This design was run with a modified .lib file in place of the original IHP SG13G2 PDK's. Gate delays, capacitances and power were changed (see the excerpt below), so these are not the results of the original IHP SG13G2. The PDK's .lef, .gds and wire RC files are unchanged.

$ cat src/rtl/axis_video_packer.sv
// Pixel-lane to AXI4-Stream video packer: truncates components, tags SOF/EOL from
// write-side geometry counters and buffers beats against TREADY backpressure.
module axis_video_packer #(
  parameter int LANES       = 6,
  parameter int COMP_IN_W   = 10,
  parameter int COMP_OUT_W  = 8,
  parameter int LINE_BEATS  = 3840,
  parameter int FRAME_LINES = 2610,
  parameter int FIFO_DEPTH  = 16
) (
  input  logic                              clk_i,
  input  logic                              reset_n_i,
  input  logic [LANES*COMP_IN_W-1:0]        pix_data_i,
  input  logic [LANES-1:0]                  pix_valid_i,
  input  logic                              frame_start_i,
  input  logic                              clear_overflow_i,
  output logic [LANES*COMP_OUT_W-1:0]       m_axis_video_TDATA,
  output logic [LANES*COMP_OUT_W/8-1:0]     m_axis_video_TKEEP,
  output logic [LANES*COMP_OUT_W/8-1:0]     m_axis_video_TSTRB,
  output logic                              m_axis_video_TLAST,
  output logic                              m_axis_video_TUSER,
  output logic                              m_axis_video_TVALID,
  input  logic                              m_axis_video_TREADY,
  output logic                              m_axis_video_TDEST,
  output logic                              m_axis_video_TID,
  output logic                              overflow_o,
  output logic [$clog2(FIFO_DEPTH):0]       fifo_level_o
);

  localparam int DW  = LANES * COMP_OUT_W;
  localparam int BPL = COMP_OUT_W / 8;
  localparam int KW  = LANES * BPL;
  localparam int EW  = DW + KW + 2;
  localparam int AW  = $clog2(FIFO_DEPTH);
  localparam int LW  = AW + 1;
  localparam int BCW = $clog2(LINE_BEATS + 1);
  localparam int LCW = $clog2(FRAME_LINES + 1);
  localparam logic [BCW-1:0] BEAT_LAST = BCW'(LINE_BEATS - 1);
  localparam logic [LCW-1:0] LINE_LAST = LCW'(FRAME_LINES - 1);
  localparam logic [LW-1:0]  LVL_FULL  = LW'(FIFO_DEPTH);

  logic [DW-1:0]  wr_data;
  logic [KW-1:0]  wr_keep;
  logic           wr_beat, sof, eol;
  logic [EW-1:0]  wr_entry;

  assign wr_beat = |pix_valid_i;

  for (genvar i = 0; i < LANES; i++) begin : g_lane
    assign wr_data[i*COMP_OUT_W +: COMP_OUT_W] = pix_data_i[i*COMP_IN_W + COMP_IN_W - 1 -: COMP_OUT_W];
    assign wr_keep[i*BPL +: BPL]               = {BPL{pix_valid_i[i]}};
  end

  // Truncated LSBs are intentionally discarded.
  logic unused_pix;
  assign unused_pix = ^pix_data_i;

  logic [BCW-1:0] beat_q, beat_d;
  logic [LCW-1:0] line_q, line_d;

  always_comb begin
    beat_d = beat_q;
    line_d = line_q;
    sof    = 1'b0;
    eol    = 1'b0;
    if (frame_start_i && wr_beat) begin
      sof = 1'b1;
      if (LINE_BEATS == 1) begin
        eol    = 1'b1;
        beat_d = '0;
        line_d = (FRAME_LINES == 1) ? '0 : LCW'(1);
      end else begin
        beat_d = BCW'(1);
        line_d = '0;
      end
    end else if (frame_start_i) begin
      beat_d = '0;
      line_d = '0;
    end else if (wr_beat) begin
      sof = (beat_q == '0) && (line_q == '0);
      eol = (beat_q == BEAT_LAST);
      if (beat_q == BEAT_LAST) begin
        beat_d = '0;
        line_d = (line_q == LINE_LAST) ? '0 : line_q + LCW'(1);
      end else begin
        beat_d = beat_q + BCW'(1);
      end
    end
  end

  assign wr_entry = {sof, eol, wr_keep, wr_data};

  logic [EW-1:0] mem_q [FIFO_DEPTH];
  logic [AW-1:0] wr_ptr_q, wr_ptr_d, rd_ptr_q, rd_ptr_d;
  logic [LW-1:0] level_q, level_d, mem_cnt;
  logic [EW-1:0] out_q, out_d;
  logic          tvalid_q, tvalid_d, ovf_q, ovf_d;
  logic          rd, wr_ok, drop, load, mem_empty, mem_wr;

  // The output register is the FIFO head; the memory holds everything behind it.
  assign rd        = tvalid_q && m_axis_video_TREADY;
  assign wr_ok     = wr_beat && ((level_q != LVL_FULL) || rd);
  assign drop      = wr_beat && !wr_ok;
  assign mem_cnt   = level_q - LW'(tvalid_q);
  assign mem_empty = (mem_cnt == '0);
  assign load      = !tvalid_q || rd;
  assign mem_wr    = wr_ok && !(load && mem_empty);

  always_comb begin
    out_d    = out_q;
    tvalid_d = tvalid_q;
    rd_ptr_d = rd_ptr_q;
    wr_ptr_d = mem_wr ? wr_ptr_q + AW'(1) : wr_ptr_q;
    level_d  = level_q + LW'(wr_ok) - LW'(rd);
    ovf_d    = drop ? 1'b1 : (clear_overflow_i ? 1'b0 : ovf_q);
    if (load) begin
      if (!mem_empty) begin
        out_d    = mem_q[rd_ptr_q];
        tvalid_d = 1'b1;
        rd_ptr_d = rd_ptr_q + AW'(1);
      end else if (wr_ok) begin
        out_d    = wr_entry;
        tvalid_d = 1'b1;
      end else begin
        tvalid_d = 1'b0;
      end
    end
  end

  always_ff @(posedge clk_i or negedge reset_n_i) begin
    if (!reset_n_i) begin
      beat_q   <= '0;
      line_q   <= '0;
      wr_ptr_q <= '0;
      rd_ptr_q <= '0;
      level_q  <= '0;
      out_q    <= '0;
      tvalid_q <= 1'b0;
      ovf_q    <= 1'b0;
    end else begin
      beat_q   <= beat_d;
      line_q   <= line_d;
      wr_ptr_q <= wr_ptr_d;
      rd_ptr_q <= rd_ptr_d;
      level_q  <= level_d;
      out_q    <= out_d;
      tvalid_q <= tvalid_d;
      ovf_q    <= ovf_d;
    end
  end

  always_ff @(posedge clk_i) begin
    if (mem_wr) mem_q[wr_ptr_q] <= wr_entry;
  end

  assign m_axis_video_TDATA  = out_q[DW-1:0];
  assign m_axis_video_TKEEP  = out_q[DW +: KW];
  assign m_axis_video_TSTRB  = out_q[DW +: KW];
  assign m_axis_video_TLAST  = out_q[DW+KW];
  assign m_axis_video_TUSER  = out_q[DW+KW+1];
  assign m_axis_video_TVALID = tvalid_q;
  assign m_axis_video_TDEST  = 1'b1;
  assign m_axis_video_TID    = 1'b1;
  assign overflow_o          = ovf_q;
  assign fifo_level_o        = level_q;

endmodule

$ cat config.mk
export PLATFORM = ihp-sg13g2
export DESIGN_NAME = axis_video_packer
export DESIGN_NICKNAME = d
export VERILOG_FILES = /design/src/rtl/axis_video_packer.sv
export SDC_FILE = /design/constraint.sdc
export NUM_CORES = 1
export LEC_CHECK = 0
export BUFFER_PORTS_ARGS = -buffer_cell sg13g2_buf_2
export CAP_MARGIN = 20
export CORE_MARGIN = 24
export CORE_UTILIZATION = 35
export DETAILED_ROUTE_END_ITERATION = 8
export LIB_FILES = /design/modified/sg13g2_stdcell_typ_1p20V_25C.lib
export PLACE_DENSITY = 0.53
export SLEW_MARGIN = 25
export SYNTH_ARGS = -nofsm -noshare
export SYNTH_HDL_FRONTEND = slang
export SYNTH_SLANG_ARGS = --single-unit
$ cat constraint.sdc
create_clock -name clk_i -period 3.44 [get_ports clk_i]
set_clock_uncertainty 0.2 [all_clocks]
set_input_delay 0.344 -clock clk_i [delete_from_list [all_inputs] [get_ports clk_i]]
set_output_delay 0.344 -clock clk_i [all_outputs]
set_load 0.005 [all_outputs]
$ cat ihp-sg13g2_excerpts/config.mk
# Some lines of ihp-sg13g2/config.mk
# The design's config.mk overrides what is set with ?=.
export DONT_USE_CELLS += \
sg13g2_lgcp_1 \
sg13g2_sighold \
sg13g2_slgcp_1 \
sg13g2_dfrbp_2
export IO_PLACER_V ?= Metal2
export IO_PLACER_H ?= Metal3
export CORE_MARGIN ?= 17.5
export PLACE_DENSITY ?= 0.65
export MIN_ROUTING_LAYER    ?= Metal2
export MAX_ROUTING_LAYER    ?= Metal5
$ cat ihp-sg13g2_excerpts/tech.lef
# Some lines of ihp-sg13g2/lef/sg13g2_tech.lef
LAYER Metal2
  TYPE ROUTING ;
  DIRECTION VERTICAL ;
  PITCH 0.48 ;
  WIDTH 0.20 ;
END Metal2
LAYER Metal3
  TYPE ROUTING ;
  DIRECTION HORIZONTAL ;
  PITCH 0.42 ;
  WIDTH 0.20 ;
END Metal3
LAYER Metal4
  TYPE ROUTING ;
  DIRECTION VERTICAL ;
  PITCH 0.48 ;
  WIDTH 0.20 ;
END Metal4
LAYER Metal5
  TYPE ROUTING ;
  DIRECTION HORIZONTAL ;
  PITCH 0.42 ;
  WIDTH 0.20 ;
END Metal5
# Some lines of ihp-sg13g2/lef/sg13g2_stdcell.lef
SITE CoreSite
  CLASS CORE ;
  SIZE 0.48 BY 3.78 ;
END CoreSite
$ cat ihp-sg13g2_excerpts/setRC.tcl
# Some lines of ihp-sg13g2/setRC.tcl
# kohm/um and pF/um, for estimates until the routed wires are extracted.
set_layer_rc -layer Metal2 -resistance 2.53519E-03 -capacitance 1.69121E-04
set_layer_rc -layer Metal3 -resistance 1.54329E-03 -capacitance 1.82832E-04
set_layer_rc -layer Metal4 -resistance 6.31424E-04 -capacitance 1.66454E-04
set_layer_rc -layer Metal5 -resistance 6.84051E-04 -capacitance 8.57431E-05
set_wire_rc -signal -resistance 2.07259E-03 -capacitance 1.73072E-04
set_wire_rc -clock -resistance 2.48603E-03 -capacitance 1.44812E-04
$ cat ihp-sg13g2_excerpts/modified/cells.lib
/* modified .lib (not the original values) */
/* Excerpt of the modified library that the flow read. It holds, for a selection of cell families,
   the type with the most total area after synthesis (run 1). Some cells of the worst setup path
   after layout (run 1) are included. Delay tables are given for some arcs of that path, cut to the
   rows and columns near its slews and loads. Where several tables fit an arc's edges, the slowest
   sets its delay; tables that set no delay on this path are left out. Further tables are examples,
   with their first few index points only. Everything else is left out. */
/* /design/modified/sg13g2_stdcell_typ_1p20V_25C.lib (modified) */
library (sg13g2_stdcell_typ_1p20V_25C) {
  delay_model : table_lookup;
  capacitive_load_unit (1,pf);
  leakage_power_unit : "1pW";
  time_unit : "1ns";
  voltage_unit : "1V";
  nom_voltage : 1.2;
  power_lut_template (POWER_7x7ds1) {
    variable_1 : input_transition_time;
    variable_2 : total_output_net_capacitance;
  }
  lu_table_template (TIMING_DELAY_7x7ds1) {
    variable_1 : input_net_transition;
    variable_2 : total_output_net_capacitance;
  }
  power_lut_template (passive_POWER_7x1ds1) {
    variable_1 : input_transition_time;
  }
  cell (sg13g2_a22oi_1) {
    area : 10.8486;
    cell_leakage_power : 145.808;
    pin (Y) {
      direction : "output";
      function : "!((A1*A2)+(B1*B2))";
      max_capacitance : 0.3;
      timing () {
        related_pin : "A1";
        timing_sense : negative_unate;
        timing_type : combinational;
        cell_rise (TIMING_DELAY_7x7ds1) {
          index_1 ("0.0186, 0.0966, 0.174");
          index_2 ("0.001, 0.0234");
          values ( \
            "0.041638, 0.142873", \
            "0.0631616, 0.168519", \
            "0.0759609, 0.189866" \
          );
        }
      }
    }
    pin (A1) {
      direction : "input";
      capacitance : 0.00279325;
    }
    pin (A2) {
      direction : "input";
      capacitance : 0.00278612;
    }
    pin (B1) {
      direction : "input";
      capacitance : 0.00273408;
    }
    pin (B2) {
      direction : "input";
      capacitance : 0.00271385;
    }
  }
  cell (sg13g2_and2_1) {
    area : 9.072;
    cell_leakage_power : 104.584;
    pin (X) {
      direction : "output";
      function : "(A*B)";
      max_capacitance : 0.3;
      timing () {
        related_pin : "A";
        timing_sense : positive_unate;
        timing_type : combinational;
        cell_rise (TIMING_DELAY_7x7ds1) {
          index_1 ("0.0186, 0.0966");
          index_2 ("0.001, 0.0234, 0.039");
          values ( \
            "0.0483972, 0.0986099, 0.130513", \
            "0.0718957, 0.122819, 0.154667" \
          );
        }
      }
    }
    pin (A) {
      direction : "input";
      capacitance : 0.00193235;
    }
    pin (B) {
      direction : "input";
      capacitance : 0.00192745;
    }
  }
  cell (sg13g2_buf_1) {
    area : 7.2576;
    cell_leakage_power : 83.8409;
    pin (X) {
      direction : "output";
      function : "A";
      max_capacitance : 0.3;
      timing () {
        related_pin : "A";
        timing_sense : positive_unate;
        timing_type : combinational;
        cell_rise (TIMING_DELAY_7x7ds1) {
          index_1 ("0.0966, 0.174, 0.3294");
          index_2 ("0.0234, 0.039, 0.0648, 0.108");
          values ( \
            "0.110429, 0.142727, 0.195871, 0.284918", \
            "0.126376, 0.158614, 0.211846, 0.300774", \
            "0.150001, 0.182178, 0.23517, 0.323993" \
          );
        }
      }
      internal_power () {
        related_pin : "A";
        rise_power (POWER_7x7ds1) {
          index_1 ("0.0186, 0.0966");
          index_2 ("0.001, 0.0234, 0.039");
          values ( \
            "0.00445725, 0.00477705, 0.00476883", \
            "0.00424558, 0.00450771, 0.00456761" \
          );
        }
      }
    }
    pin (A) {
      direction : "input";
      capacitance : 0.00181071;
    }
  }
  cell (sg13g2_buf_2) {
    area : 9.072;
    pin (X) {
      direction : "output";
      function : "A";
      max_capacitance : 0.6;
      timing () {
        related_pin : "A";
        timing_sense : positive_unate;
        timing_type : combinational;
        cell_fall (TIMING_DELAY_7x7ds1) {
          index_1 ("0.0186, 0.0966");
          index_2 ("0.001, 0.0468");
          values ( \
            "0.0451753, 0.0907003", \
            "0.0720232, 0.11851" \
          );
        }
      }
    }
    pin (A) {
      direction : "input";
      capacitance : 0.00209541;
    }
  }
  cell (sg13g2_dfrbpq_1) {
    area : 48.9888;
    cell_leakage_power : 612.619;
    pin (Q) {
      direction : "output";
      function : "IQ";
      max_capacitance : 0.3;
      timing () {
        related_pin : "CLK";
        timing_sense : non_unate;
        timing_type : rising_edge;
        cell_rise (TIMING_DELAY_7x7ds1) {
          index_1 ("0.0186, 0.0966");
          index_2 ("0.001, 0.0234");
          values ( \
            "0.0844085, 0.11964", \
            "0.104697, 0.140239" \
          );
        }
      }
    }
    pin (CLK) {
      direction : "input";
      capacitance : 0.00279738;
      internal_power () {
        rise_power (passive_POWER_7x1ds1) {
          index_1 ("0.0186, 0.0966, 0.174");
          values ( \
            "0.00961072, 0.00927463, 0.0092976" \
          );
        }
      }
    }
    pin (D) {
      direction : "input";
      capacitance : 0.00143382;
    }
    pin (RESET_B) {
      direction : "input";
      capacitance : 0.00513753;
    }
    ff (IQ,IQN) {
      clear : "RESET_B'";
      clocked_on : "CLK";
      next_state : "D";
    }
  }
  cell (sg13g2_dlygate4sd3_1) {
    area : 16.3296;
    pin (X) {
      direction : "output";
      function : "A";
      max_capacitance : 0.3;
      timing () {
        related_pin : "A";
        timing_sense : positive_unate;
        timing_type : combinational;
        cell_fall (TIMING_DELAY_7x7ds1) {
          index_1 ("0.0186, 0.0966");
          index_2 ("0.001, 0.0234");
          values ( \
            "0.265608, 0.323418", \
            "0.297536, 0.355328" \
          );
        }
      }
    }
    pin (A) {
      direction : "input";
      capacitance : 0.0012014;
    }
  }
  cell (sg13g2_inv_1) {
    area : 5.4432;
    cell_leakage_power : 69.9336;
    pin (Y) {
      direction : "output";
      function : "!(A)";
      max_capacitance : 0.3;
      timing () {
        related_pin : "A";
        timing_sense : negative_unate;
        timing_type : combinational;
        cell_rise (TIMING_DELAY_7x7ds1) {
          index_1 ("0.0186, 0.0966, 0.174");
          index_2 ("0.001, 0.0234, 0.039");
          values ( \
            "0.0156292, 0.0645216, 0.0973841", \
            "0.0302734, 0.096808, 0.13098", \
            "0.0375891, 0.122383, 0.16054" \
          );
        }
      }
    }
    pin (A) {
      direction : "input";
      capacitance : 0.00235131;
    }
  }
  cell (sg13g2_mux2_1) {
    area : 18.144;
    cell_leakage_power : 293.143;
    pin (X) {
      direction : "output";
      function : "(!S*A0)+(S*A1)";
      max_capacitance : 0.3;
      timing () {
        related_pin : "S";
        timing_sense : negative_unate;
        timing_type : combinational;
        when : "(A0 * !A1)";
        cell_fall (TIMING_DELAY_7x7ds1) {
          index_1 ("0.0966, 0.174, 0.3294");
          index_2 ("0.001, 0.0234");
          values ( \
            "0.154793, 0.214197", \
            "0.173939, 0.233238", \
            "0.201404, 0.260787" \
          );
        }
      }
      internal_power () {
        related_pin : "S";
        rise_power (POWER_7x7ds1) {
          index_1 ("0.0186, 0.0966, 0.174");
          index_2 ("0.001, 0.0234, 0.039");
          values ( \
            "0.00825986, 0.00860621, 0.00863123", \
            "0.00817674, 0.00850552, 0.00855867", \
            "0.00814835, 0.0084127, 0.00846876" \
          );
        }
      }
    }
    pin (A0) {
      direction : "input";
      capacitance : 0.00236347;
    }
    pin (A1) {
      direction : "input";
      capacitance : 0.00245192;
    }
    pin (S) {
      direction : "input";
      capacitance : 0.00429276;
    }
  }
  cell (sg13g2_nand2_2) {
    area : 10.8864;
    pin (Y) {
      direction : "output";
      function : "!(A*B)";
      max_capacitance : 0.6;
      timing () {
        related_pin : "B";
        timing_sense : negative_unate;
        timing_type : combinational;
        cell_fall (TIMING_DELAY_7x7ds1) {
          index_1 ("0.3294, 0.6408");
          index_2 ("0.0468, 0.078, 0.1296");
          values ( \
            "0.263641, 0.345474, 0.468922", \
            "0.347859, 0.448332, 0.589889" \
          );
        }
      }
    }
    pin (A) {
      direction : "input";
      capacitance : 0.00475288;
    }
    pin (B) {
      direction : "input";
      capacitance : 0.00485616;
    }
  }
  cell (sg13g2_nand2b_1) {
    area : 9.072;
    cell_leakage_power : 81.0293;
    pin (Y) {
      direction : "output";
      function : "!(!A_N*B)";
      max_capacitance : 0.3;
    }
    pin (A_N) {
      direction : "input";
      capacitance : 0.00190585;
    }
    pin (B) {
      direction : "input";
      capacitance : 0.00257156;
    }
  }
  cell (sg13g2_nand4_1) {
    area : 10.8864;
    pin (Y) {
      direction : "output";
      function : "!(A*B*C*D)";
      max_capacitance : 0.3;
      timing () {
        related_pin : "A";
        timing_sense : negative_unate;
        timing_type : combinational;
        cell_rise (TIMING_DELAY_7x7ds1) {
          index_1 ("0.174, 0.3294");
          index_2 ("0.001, 0.0234, 0.039");
          values ( \
            "0.0676745, 0.175223, 0.226714", \
            "0.0847051, 0.231039, 0.295421" \
          );
        }
      }
    }
    pin (A) {
      direction : "input";
      capacitance : 0.00244038;
    }
    pin (B) {
      direction : "input";
      capacitance : 0.00255879;
    }
    pin (C) {
      direction : "input";
      capacitance : 0.00257471;
    }
    pin (D) {
      direction : "input";
      capacitance : 0.00254944;
    }
  }
  cell (sg13g2_nor2_1) {
    area : 7.2576;
    cell_leakage_power : 97.0205;
    pin (Y) {
      direction : "output";
      function : "!(A+B)";
      max_capacitance : 0.3;
    }
    pin (A) {
      direction : "input";
      capacitance : 0.00346638;
    }
    pin (B) {
      direction : "input";
      capacitance : 0.00332773;
    }
  }
  cell (sg13g2_nor4_2) {
    area : 21.7728;
    pin (Y) {
      direction : "output";
      function : "!(A+B+C+D)";
      max_capacitance : 0.6;
      timing () {
        related_pin : "A";
        timing_sense : negative_unate;
        timing_type : combinational;
        cell_rise (TIMING_DELAY_7x7ds1) {
          index_1 ("0.0186, 0.0966");
          index_2 ("0.0468, 0.078, 0.1296");
          values ( \
            "0.27028, 0.399346, 0.612658", \
            "0.288484, 0.418013, 0.63182" \
          );
        }
      }
    }
    pin (A) {
      direction : "input";
      capacitance : 0.00656512;
    }
    pin (B) {
      direction : "input";
      capacitance : 0.00651756;
    }
    pin (C) {
      direction : "input";
      capacitance : 0.00646615;
    }
    pin (D) {
      direction : "input";
      capacitance : 0.00630873;
    }
  }
  cell (sg13g2_o21ai_1) {
    area : 9.072;
    cell_leakage_power : 101.312;
    pin (Y) {
      direction : "output";
      function : "!((A1+A2)*B1)";
      max_capacitance : 0.3;
      timing () {
        related_pin : "A1";
        timing_sense : negative_unate;
        timing_type : combinational;
        cell_rise (TIMING_DELAY_7x7ds1) {
          index_1 ("0.0186, 0.0966");
          index_2 ("0.001, 0.0234");
          values ( \
            "0.0487943, 0.163248", \
            "0.0696043, 0.186903" \
          );
        }
      }
    }
    pin (A1) {
      direction : "input";
      capacitance : 0.00269724;
    }
    pin (A2) {
      direction : "input";
      capacitance : 0.00267248;
    }
    pin (B1) {
      direction : "input";
      capacitance : 0.0025677;
    }
  }
  cell (sg13g2_or3_1) {
    area : 12.7008;
    cell_leakage_power : 108.511;
    pin (X) {
      direction : "output";
      function : "(A+B+C)";
      max_capacitance : 0.3;
      timing () {
        related_pin : "A";
        timing_sense : positive_unate;
        timing_type : combinational;
        cell_rise (TIMING_DELAY_7x7ds1) {
          index_1 ("0.0186, 0.0966, 0.174");
          index_2 ("0.001, 0.0234");
          values ( \
            "0.0367971, 0.0753523", \
            "0.0601019, 0.0988819", \
            "0.0759462, 0.115349" \
          );
        }
      }
    }
    pin (A) {
      direction : "input";
      capacitance : 0.00241263;
    }
    pin (B) {
      direction : "input";
      capacitance : 0.0023507;
    }
    pin (C) {
      direction : "input";
      capacitance : 0.00223486;
    }
  }
  cell (sg13g2_tiehi) {
    area : 7.2576;
    cell_leakage_power : 44.1302;
    pin (L_HI) {
      direction : "output";
      function : "1";
    }
  }
  cell (sg13g2_xnor2_1) {
    area : 14.5152;
    cell_leakage_power : 259.04;
    pin (Y) {
      direction : "output";
      function : "!(A^B)";
      max_capacitance : 0.3;
      timing () {
        related_pin : "A";
        timing_sense : non_unate;
        timing_type : combinational;
        cell_rise (TIMING_DELAY_7x7ds1) {
          index_1 ("0.0186, 0.0966");
          index_2 ("0.001, 0.0234, 0.039");
          values ( \
            "0.0407971, 0.139811, 0.20726", \
            "0.0614534, 0.163937, 0.231659" \
          );
        }
      }
    }
    pin (A) {
      direction : "input";
      capacitance : 0.00460987;
    }
    pin (B) {
      direction : "input";
      capacitance : 0.00417241;
    }
  }
}
(results with the modified .lib)
Cells and area after synthesis (run 1), for the excerpt's cell types

Cells by type:

| library cell                  | number | total area (µm²) |
|---|---|---|
| dfrbpq_1                      | 991    | 48,547.9 |
| mux2_1                        | 949    | 17,218.7 |
| buf_1                         | 209    | 1,516.8 |
| o21ai_1                       | 123    | 1,115.9 |
| buf_2                         | 96     | 870.9 |
| a22oi_1                       | 64     | 694.3 |
| nand2b_1                      | 69     | 626.0 |
| nor2_1                        | 81     | 587.9 |
| nand4_1                       | 37     | 402.8 |
| inv_1                         | 63     | 342.9 |
| xnor2_1                       | 17     | 246.8 |
| and2_1                        | 19     | 172.4 |
| or3_1                         | 8      | 101.6 |
| nor4_2                        | 4      | 87.1 |
| nand2_2                       | 1      | 10.9 |
| tiehi                         | 1      | 7.3 |
| types not in the excerpt (18) | 615    | 12,468.6 |
| total                         | 3,347  | 85,018.6 |

Slew, load and delay along the final worst setup path (run 1)

With extracted wires. A load is pins plus wire; the timer also models wire resistance, so a delay can differ from the table's value at that load.

Kind: input-to-reg
Input arrival: 0.3440 ns

Arc by arc:

| library cell  | pins   | transitions  | wire delay to the input (ns) | slew at the input (ns) | load (pF) | cell delay (ns) |
|---|---|---|---|---|---|---|
| dlygate4sd3_1 | A -> X | fall -> fall | 0.0001                       | 0.0002                 | 0.0083    | 0.2767 |
| buf_2         | A -> X | fall -> fall | 0.0002                       | 0.0383                 | 0.0256    | 0.0762 |
| nor4_2        | A -> Y | fall -> rise | 0.0007                       | 0.0380                 | 0.0776    | 0.3980 |
| nand2_2       | B -> Y | rise -> fall | 0.0079                       | 0.4793                 | 0.0505    | 0.3143 |
| nand4_1       | A -> Y | fall -> rise | 0.0016                       | 0.2416                 | 0.0352    | 0.2425 |
| buf_1         | A -> X | rise -> rise | 0.0005                       | 0.1969                 | 0.0665    | 0.2177 |
| buf_1         | A -> X | rise -> rise | 0.0007                       | 0.2034                 | 0.0504    | 0.1858 |
| buf_1         | A -> X | rise -> rise | 0.0017                       | 0.1558                 | 0.0538    | 0.1840 |
| mux2_1        | S -> X | rise -> fall | 0.0017                       | 0.1657                 | 0.0031    | 0.1775 |
| dlygate4sd3_1 | A -> X | fall -> fall | 0.0000                       | 0.0317                 | 0.0034    | 0.2773 |

Arrival: 2.7092 ns
Required time: 3.4614 ns
Setup slack: 0.7523 ns

(results with the modified .lib)
==> results of run 1 <==
==> per-layer routing <==
layer | vias to the layer above | track usage [%] | share of wire, %
Metal1 | 15100 | - | -
Metal2 | 13700 | 18.6 | 52
Metal3 | 245 | 13.8 | 47
Metal4 | 2 | 0.0546 | 0.91
Metal5 | - | 0 | 0.0076
==> worst reg2reg max path: cells and delay by family, from the launching register on <==
family / cells / stage delay [ns]
multiplexers: 1 / 0.17
AND/OR/NAND/NOR: 4 / 1.28
buffers and inverters: 3 / 0.63
flip-flops: 1 / 0.13
==> worst paths after layout <==
kind	startpoint	to	slack (ns)	cells after the start
max	pix_valid_i[5]	mem_q[6][6]	0.75	10
min	out_q[10]	out_q[10]	-0.006	2
max reg2reg	m_axis_video_TVALID	mem_q[15][50]	0.95	8
min reg2reg	out_q[10]	out_q[10]	-0.006	2
max in group asynchronous	reset_n_i	out_q[11]	1.90	6
min in group asynchronous	reset_n_i	fifo_level_o[4]	0.28	2
==> registers in the layout, indices dropped and copies added (netlist names) <==
name                 count
mem_q                  896
out_q                   56
beat_q                  12
line_q                  12
fifo_level_o             5
rd_ptr_q                 4
wr_ptr_q                 4
m_axis_video_TVALID      1
overflow_o               1
==> cells in the final DEF (no fill, tap or decap), drive strengths merged, types with 8 or more instances in the layout <==
master	n
a21o	39
a21oi	56
a221oi	19
a22oi	64
and2	19
buf	762
dfrbpq	991
dlygate4sd3	251
inv	63
mux2	949
mux4	186
nand2	86
nand2b	69
nand3	66
nand4	37
nor2	81
nor2b	10
nor3	20
nor4	10
o21ai	123
or3	8
tiehi	898
xnor2	17
xor2	9
==> cells by family (layout without fill, tap and decap cells) <==
group                     Yosys count  in the layout  share of synthesized area [%]
muxes                            1135           1135                           28.6
DFF                               991            991                           57.1
buffers and inverters             474           1076                           5.83
and+or+nand+nor                   419            419                           4.39
AOI/OAI and AO/OA                 301            301                           3.63
xor gates and xnor gates           26             26                          0.444
other                               1            898                        0.00854
==> power by group through the flow <==
stage / registers (mW) / logic [mW] / clock network (mW)
after detailed placement: 22.2 / 12.3 / 0
after floorplan: 21.3 / 9.52 / 0
final: 22.0 / 13.2 / 9.35
after global routing: 22.5 / 14.5 / 9.87
after CTS: 22.1 / 13.4 / 9.43
after global placement: 22.1 / 12.2 / 0
==> final cells by class <==
class	instances	area share, %
Timing Repair Buffer	835	8.31
Multi-Input combinational cell	1881	30.4
Tie cell	898	6.29
Inverter	63	0.331
Clock buffer	178	7.77
Sequential cell	991	46.9
==> through the flow <==
step	cell area, µm²	utilization [%]
detailed placement	91400	38.1
finish	104000	43.1
floorplan	91500	-
global placement	91400	38.1
CTS	103000	43.1
global route	104000	43.1
==> flow_summary_export.csv, run 1 <==
group,metric,value,unit
detailed_routing,drcViolationCount,0,
detailed_routing,vias,29100,
floorplan,ios,142,
sta,max_freq,372,MHz
finish,register_area,0.0485,mm²
global_routing,grt_usage,8.01,%
synthesis,ys_seq_area_share,57.1,%
synthesis,ys_seq_elements,991,
finish,drive_gt1_share,6.87,%
global_routing,antenna_found_initial,1,
floorplan,core_area,0.240,mm²
power,ir_worst_vdd,15.0,mV
detailed_routing,wl_metal3,86.9,mm
setup_path,path_max_fanout,8,
detailed_routing,wl_metal4,1.69,mm
sta,drv_fanout,1,
synthesis,synthDistinctLibCells,34,
floorplan,die_h,541,µm
setup_path,cp_slowest_cell,"nor4_2",
clock_network,htreeDepth,5,
finish,nFillCells,13700,
clock_network,ctsHoldBuffers,247,
floorplan,die_w,541,µm
finish,multiInputGateArea,0.0315,mm²
setup_path,path_common_cell,"buf_1",
detailed_routing,vias_per_cell,6.00,
synthesis,synth_top_cell_area_share,57.1,%
clock_network,cts_buffer_depth,4,
finish,stdcell_count,4846,
sta,setup_violations,0,
clock_network,cts_tree,"built",
global_routing,overflow,0,
sta,worstMarginPinSlew,0.703,ns
placed_design,port_buffers,127,
detailed_routing,drtIter0Drc,1132,
clock_network,cts_setup_buffers,0,
power,clockPowerShare,21.0,%
power,power_density,431,mW/mm²
synthesis,synthTopCellsByArea,"dfrbpq_1 (57%), mux2_1 (20%), mux4_1 (8.3%)",
sta,hold_viol_final,144,
sta,hold_slack,-0.00640,ns
power,p_comb_share,29.7,%
setup_path,crit_family,"buffers and inverters",
setup_path,path_class,"in -> reg",
placed_design,dp.cells,4417,
synthesis,ys_top_cells_by_count,"dfrbpq_1 (991), mux2_1 (949), buf_1 (209)",
synthesis,syn_area_per_cell,25.4,µm²
detailed_routing,routedWlPerCell,38.1,µm
sta,period_minus_slack,2.69,ns
clock_network,cts_root_buf,"buf_16",
placed_design,globalplace.congestion,0.482,
clock_network,clock_latency,0.29,ns
finish,syn2layout_area_growth,21.8,%
setup_path,crit_path_end_kind,"flop",
synthesis,syn_area,0.0850,mm²
clock_network,clkSinkCount,991,
synthesis,ys_warn_count,1,
flow_run,cap_violations,0,
setup_path,path_cells,"dlygate4sd3_1, buf_2, nor4_2, nand2_2, nand4_1, buf_1, buf_1, buf_1, mux2_1, dlygate4sd3_1",
finish,nets,4914,
setup_path,cp.required,3.46,ns
synthesis,synth_top_cell_by_area,"dfrbpq_1",
sta,fin_tns_setup,0,ns
power,switchingPower,10.8,mW
status,status,"complete, but fails checks",
global_routing,grt_pass1_vias,31900,
power,p_int,33.8,mW
power,finalPower,44.6,mW
power,p_leak,7450,nW
status,violations,"negative hold slack, max-fanout violations",
setup_path,start_kind,"input port",
power,p_sw_share,24.2,%
synthesis,post-synth-top-count-cell,"dfrbpq_1",
clock_network,numCtsBuffers,173,
detailed_routing,wirelength,184,mm
clock_network,clk_pin_slew,0.02,ns
synthesis,synthCells,3347,
sta,finalCritPeriodShare,78.1,%
detailed_routing,wl_metal2,95.9,mm
detailed_routing,ant_nets,0,
floorplan,start_util,35.4,%
floorplan,row_count,129,
global_routing,grt_pass1_wl,267,mm
placed_design,place_ws,0.628,ns
power,seqPwrFrac,49.4,%
setup_path,cp_data_arrival_time,2.71,ns
global_routing,grt_max_degree,17,
detailed_routing,drt_pre_antenna_iters,5,
sta,maxSlewHeadroom,72.0,%
setup_path,critPathMaxStageDelay,0.40,ns
floorplan,nWellTaps,0,
hold_path,hold_class,"reg -> reg",
finish,n_antenna_cell,0,
sta,rsz0062_at_grt,"false",
floorplan,die-area,0.293,mm²
placed_design,hpwl,133,mm
setup_path,worst-path-buf-inv,6,
sta,slew_viol_final,0,
synthesis,synth-main-ff-cell,"dfrbpq_1",
sta,postLayoutSetupSlackWorst,0.752,ns
clock_network,cts_resized,0,
Note: power is estimated with default switching activity, not from simulation.
==> run 2, diff against run 1 <==
- ABC_AREA: default -> 1
- clock period: 3.44 -> 2.6 ns (I/O delays scaled with it)
(results with the modified .lib)
==> run 2 against run 1 <==
The run still ends with negative hold slack, max-fanout violations unresolved; synthesized cell count rose by 58%; first-iteration DRC count rose by 63%; combinational power rose by 67%; hold slack improved by 0.0031 ns; area after synthesis rose by 3.4%; critical endpoint is now mem_q[0][40].
==> flow_summary_export.csv, run 2 <==
group,metric,value,unit
detailed_routing,wirelength,208,mm
clock_network,clkSinkCount,991,
synthesis,synthCells,5297,
synthesis,syn_area_per_cell,16.6,µm²
synthesis,ys_warn_count,1,
sta,period_minus_slack,2.32,ns
global_routing,grt_pass1_vias,44400,
clock_network,cts_tree,"built",
floorplan,nWellTaps,0,
clock_network,cts_root_buf,"buf_16",
setup_path,path_max_fanout,8,
finish,drive_gt1_share,8.08,%
clock_network,ctsHoldBuffers,1026,
synthesis,synth-main-ff-cell,"dfrbpq_1",
power,ir_worst_vdd,20.6,mV
detailed_routing,vias_per_cell,5.53,
clock_network,cts_buffer_depth,4,
floorplan,core_area,0.248,mm²
power,clockPowerShare,20.0,%
finish,layout_commonest_cell,"dlygate4sd3_1",
detailed_routing,drtIter0Drc,1848,
finish,final_cell_mix,"dlygate4sd3_1 (1026), dfrbpq_1 (991), tiehi (898)",
sta,drv_fanout,1,
sta,worstMarginPinSlew,0.452,ns
floorplan,row_count,131,
global_routing,grt_usage,8.75,%
floorplan,die-area,0.302,mm²
synthesis,ys_seq_area_share,55.2,%
setup_path,cp.required,2.62,ns
finish,syn2layout_area_growth,35.0,%
finish,n_antenna_cell,0,
clock_network,htreeDepth,5,
synthesis,synthDistinctLibCells,34,
synthesis,ys_seq_elements,991,
floorplan,die_w,549,µm
synthesis,syn_area,0.0879,mm²
power,switchingPower,18.2,mW
finish,nFillCells,14600,
finish,top_regs,"mem_q x896, out_q x56",
power,power_density,524,mW/mm²
sta,finalCritPeriodShare,89.3,%
clock_network,cts_setup_buffers,0,
sta,slew_viol_final,0,
flow_run,cap_violations,0,
placed_design,hpwl,147,mm
global_routing,overflow,0,
global_routing,grt_pass1_wl,315,mm
status,violations,"negative hold slack, max-fanout violations",
power,p_leak,7090,nW
synthesis,post-synth-top-count-cell,"dfrbpq_1",
floorplan,die_h,549,µm
synthesis,synth_top_cell_area_share,55.2,%
synthesis,synthTopCellsByArea,"dfrbpq_1 (55%), o21ai_1 (7.2%), nor2_1 (6.4%)",
finish,top_register,"mem_q",
detailed_routing,drcViolationCount,0,
sta,hold_slack,-0.00333,ns
clock_network,numCtsBuffers,173,
hold_path,hold_class,"reg -> reg",
global_routing,antenna_found_initial,0,
detailed_routing,routedWlPerCell,27.1,µm
power,p_sw_share,29.2,%
sta,max_freq,431,MHz
clock_network,clock_latency,0.29,ns
placed_design,globalplace.congestion,0.476,
setup_path,crit_path_end_kind,"flop",
sta,rsz0062_at_grt,"false",
setup_path,path_class,"in -> reg",
sta,setup_violations,0,
synthesis,ys_top_cells_by_count,"dfrbpq_1 (991), nor2_1 (773), o21ai_1 (693)",
floorplan,ios,142,
sta,fin_tns_setup,0,ns
finish,nets,7725,
setup_path,cp_data_arrival_time,2.34,ns
placed_design,port_buffers,127,
detailed_routing,vias,42400,
finish,largest_reg_flops,896,
detailed_routing,drt_pre_antenna_iters,5,
power,p_int,44.0,mW
setup_path,start_kind,"input port",
detailed_routing,ant_nets,0,
clock_network,clk_pin_slew,0.02,ns
sta,hold_viol_final,5,
power,p_comb_share,35.3,%
power,seqPwrFrac,44.7,%
status,status,"complete, but fails checks",
clock_network,cts_resized,0,
synthesis,synth_top_cell_by_area,"dfrbpq_1",
sta,maxSlewHeadroom,82.0,%
global_routing,grt_max_degree,17,
floorplan,start_util,35.4,%
==> run 2: layer usage <==
metal   wire length (µm)  up-vias  share of wire [%]  GRT usage (%)
Metal5               101        -              0.049              0
Metal4              3940        8                1.9         0.0258
Metal3             96400      609                 46           15.0
Metal2            107000    19500                 52           20.5
Metal1                 -    22300                  -              -
==> run 2: through the flow <==
step / instances / worst slack (ns) / area (µm²) / utilization [%] / total power, mW
5_1_grt: 7657 / 0.156 / 119000 / 47.8 / 66.0
6_report: 7657 / 0.279 / 119000 / 47.8 / 62.2
3_5_place_dp: 6453 / 0.307 / 93900 / 37.8 / 43.5
4_1_cts: 7657 / 0.319 / 119000 / 47.8 / 62.1
2_1_floorplan: 6194 / 1.33 / 94400 / - / 38.0
3_3_place_gp: 6453 / 0.336 / 93900 / 37.8 / 43.1
==> run 2: power by group through the flow <==
stage / registers [mW] / clock network [mW] / logic [mW]
after floorplan: 27.7 / 0 / 10.3
after global placement: 28.2 / 0 / 14.9
after detailed placement: 28.3 / 0 / 15.2
after CTS: 27.7 / 12.5 / 21.9
after global routing: 28.3 / 13.1 / 24.6
final: 27.8 / 12.4 / 22.0
==> run 2: worst max-delay path, cell delays in order <==
cell and delay [ns]:
dlygate4sd3_1 0.27, buf_2 0.09, nor2_1 0.06, nand2_2 0.11, nor2_1 0.25, nor2_2 0.11, o21ai_1 0.13, nor3_2 0.07
nand2_1 0.24, buf_1 0.22, buf_1 0.16, nor2_1 0.04, a21oi_1 0.05, dlygate4sd3_1 0.27
==> run 2: worst paths after layout <==
check                                      from           end  slack (ns)  cells after the start
worst max-delay path             pix_valid_i[0]  mem_q[0][40]        0.28                     14
worst min-delay path                  beat_q[9]     beat_q[9]      -0.003                      2
worst max register to register  fifo_level_o[1]     out_q[47]        0.42                     12
worst min register to register        beat_q[9]     beat_q[9]      -0.003                      2
max in group asynchronous             reset_n_i     out_q[24]        1.39                      5
min in group asynchronous             reset_n_i      out_q[6]        0.21                      2
==> run 2: kinds of logic (layout without fill, tap and decap cells) <==
group,after synthesis,in the layout,synth area share [%]
XOR/XNOR,15,15,0.248
AO/OA/AOI/OAI,1751,1751,20.5
AND/OR/NAND/NOR,1501,1501,13.3
buffers and inverters,1038,2501,10.7
other,1,898,0.00826
flip-flops,991,991,55.2
==> run 2: cell type report <==
type / count / area, µm² / area share (%)
tie: 898 / 6520 / 5.49
sequential: 991 / 48500 / 40.9
inverter: 490 / 2690 / 2.26
clock buffer: 178 / 8040 / 6.78
timing repair buffer: 1833 / 22900 / 19.3
multi-input combinational: 3267 / 29900 / 25.2
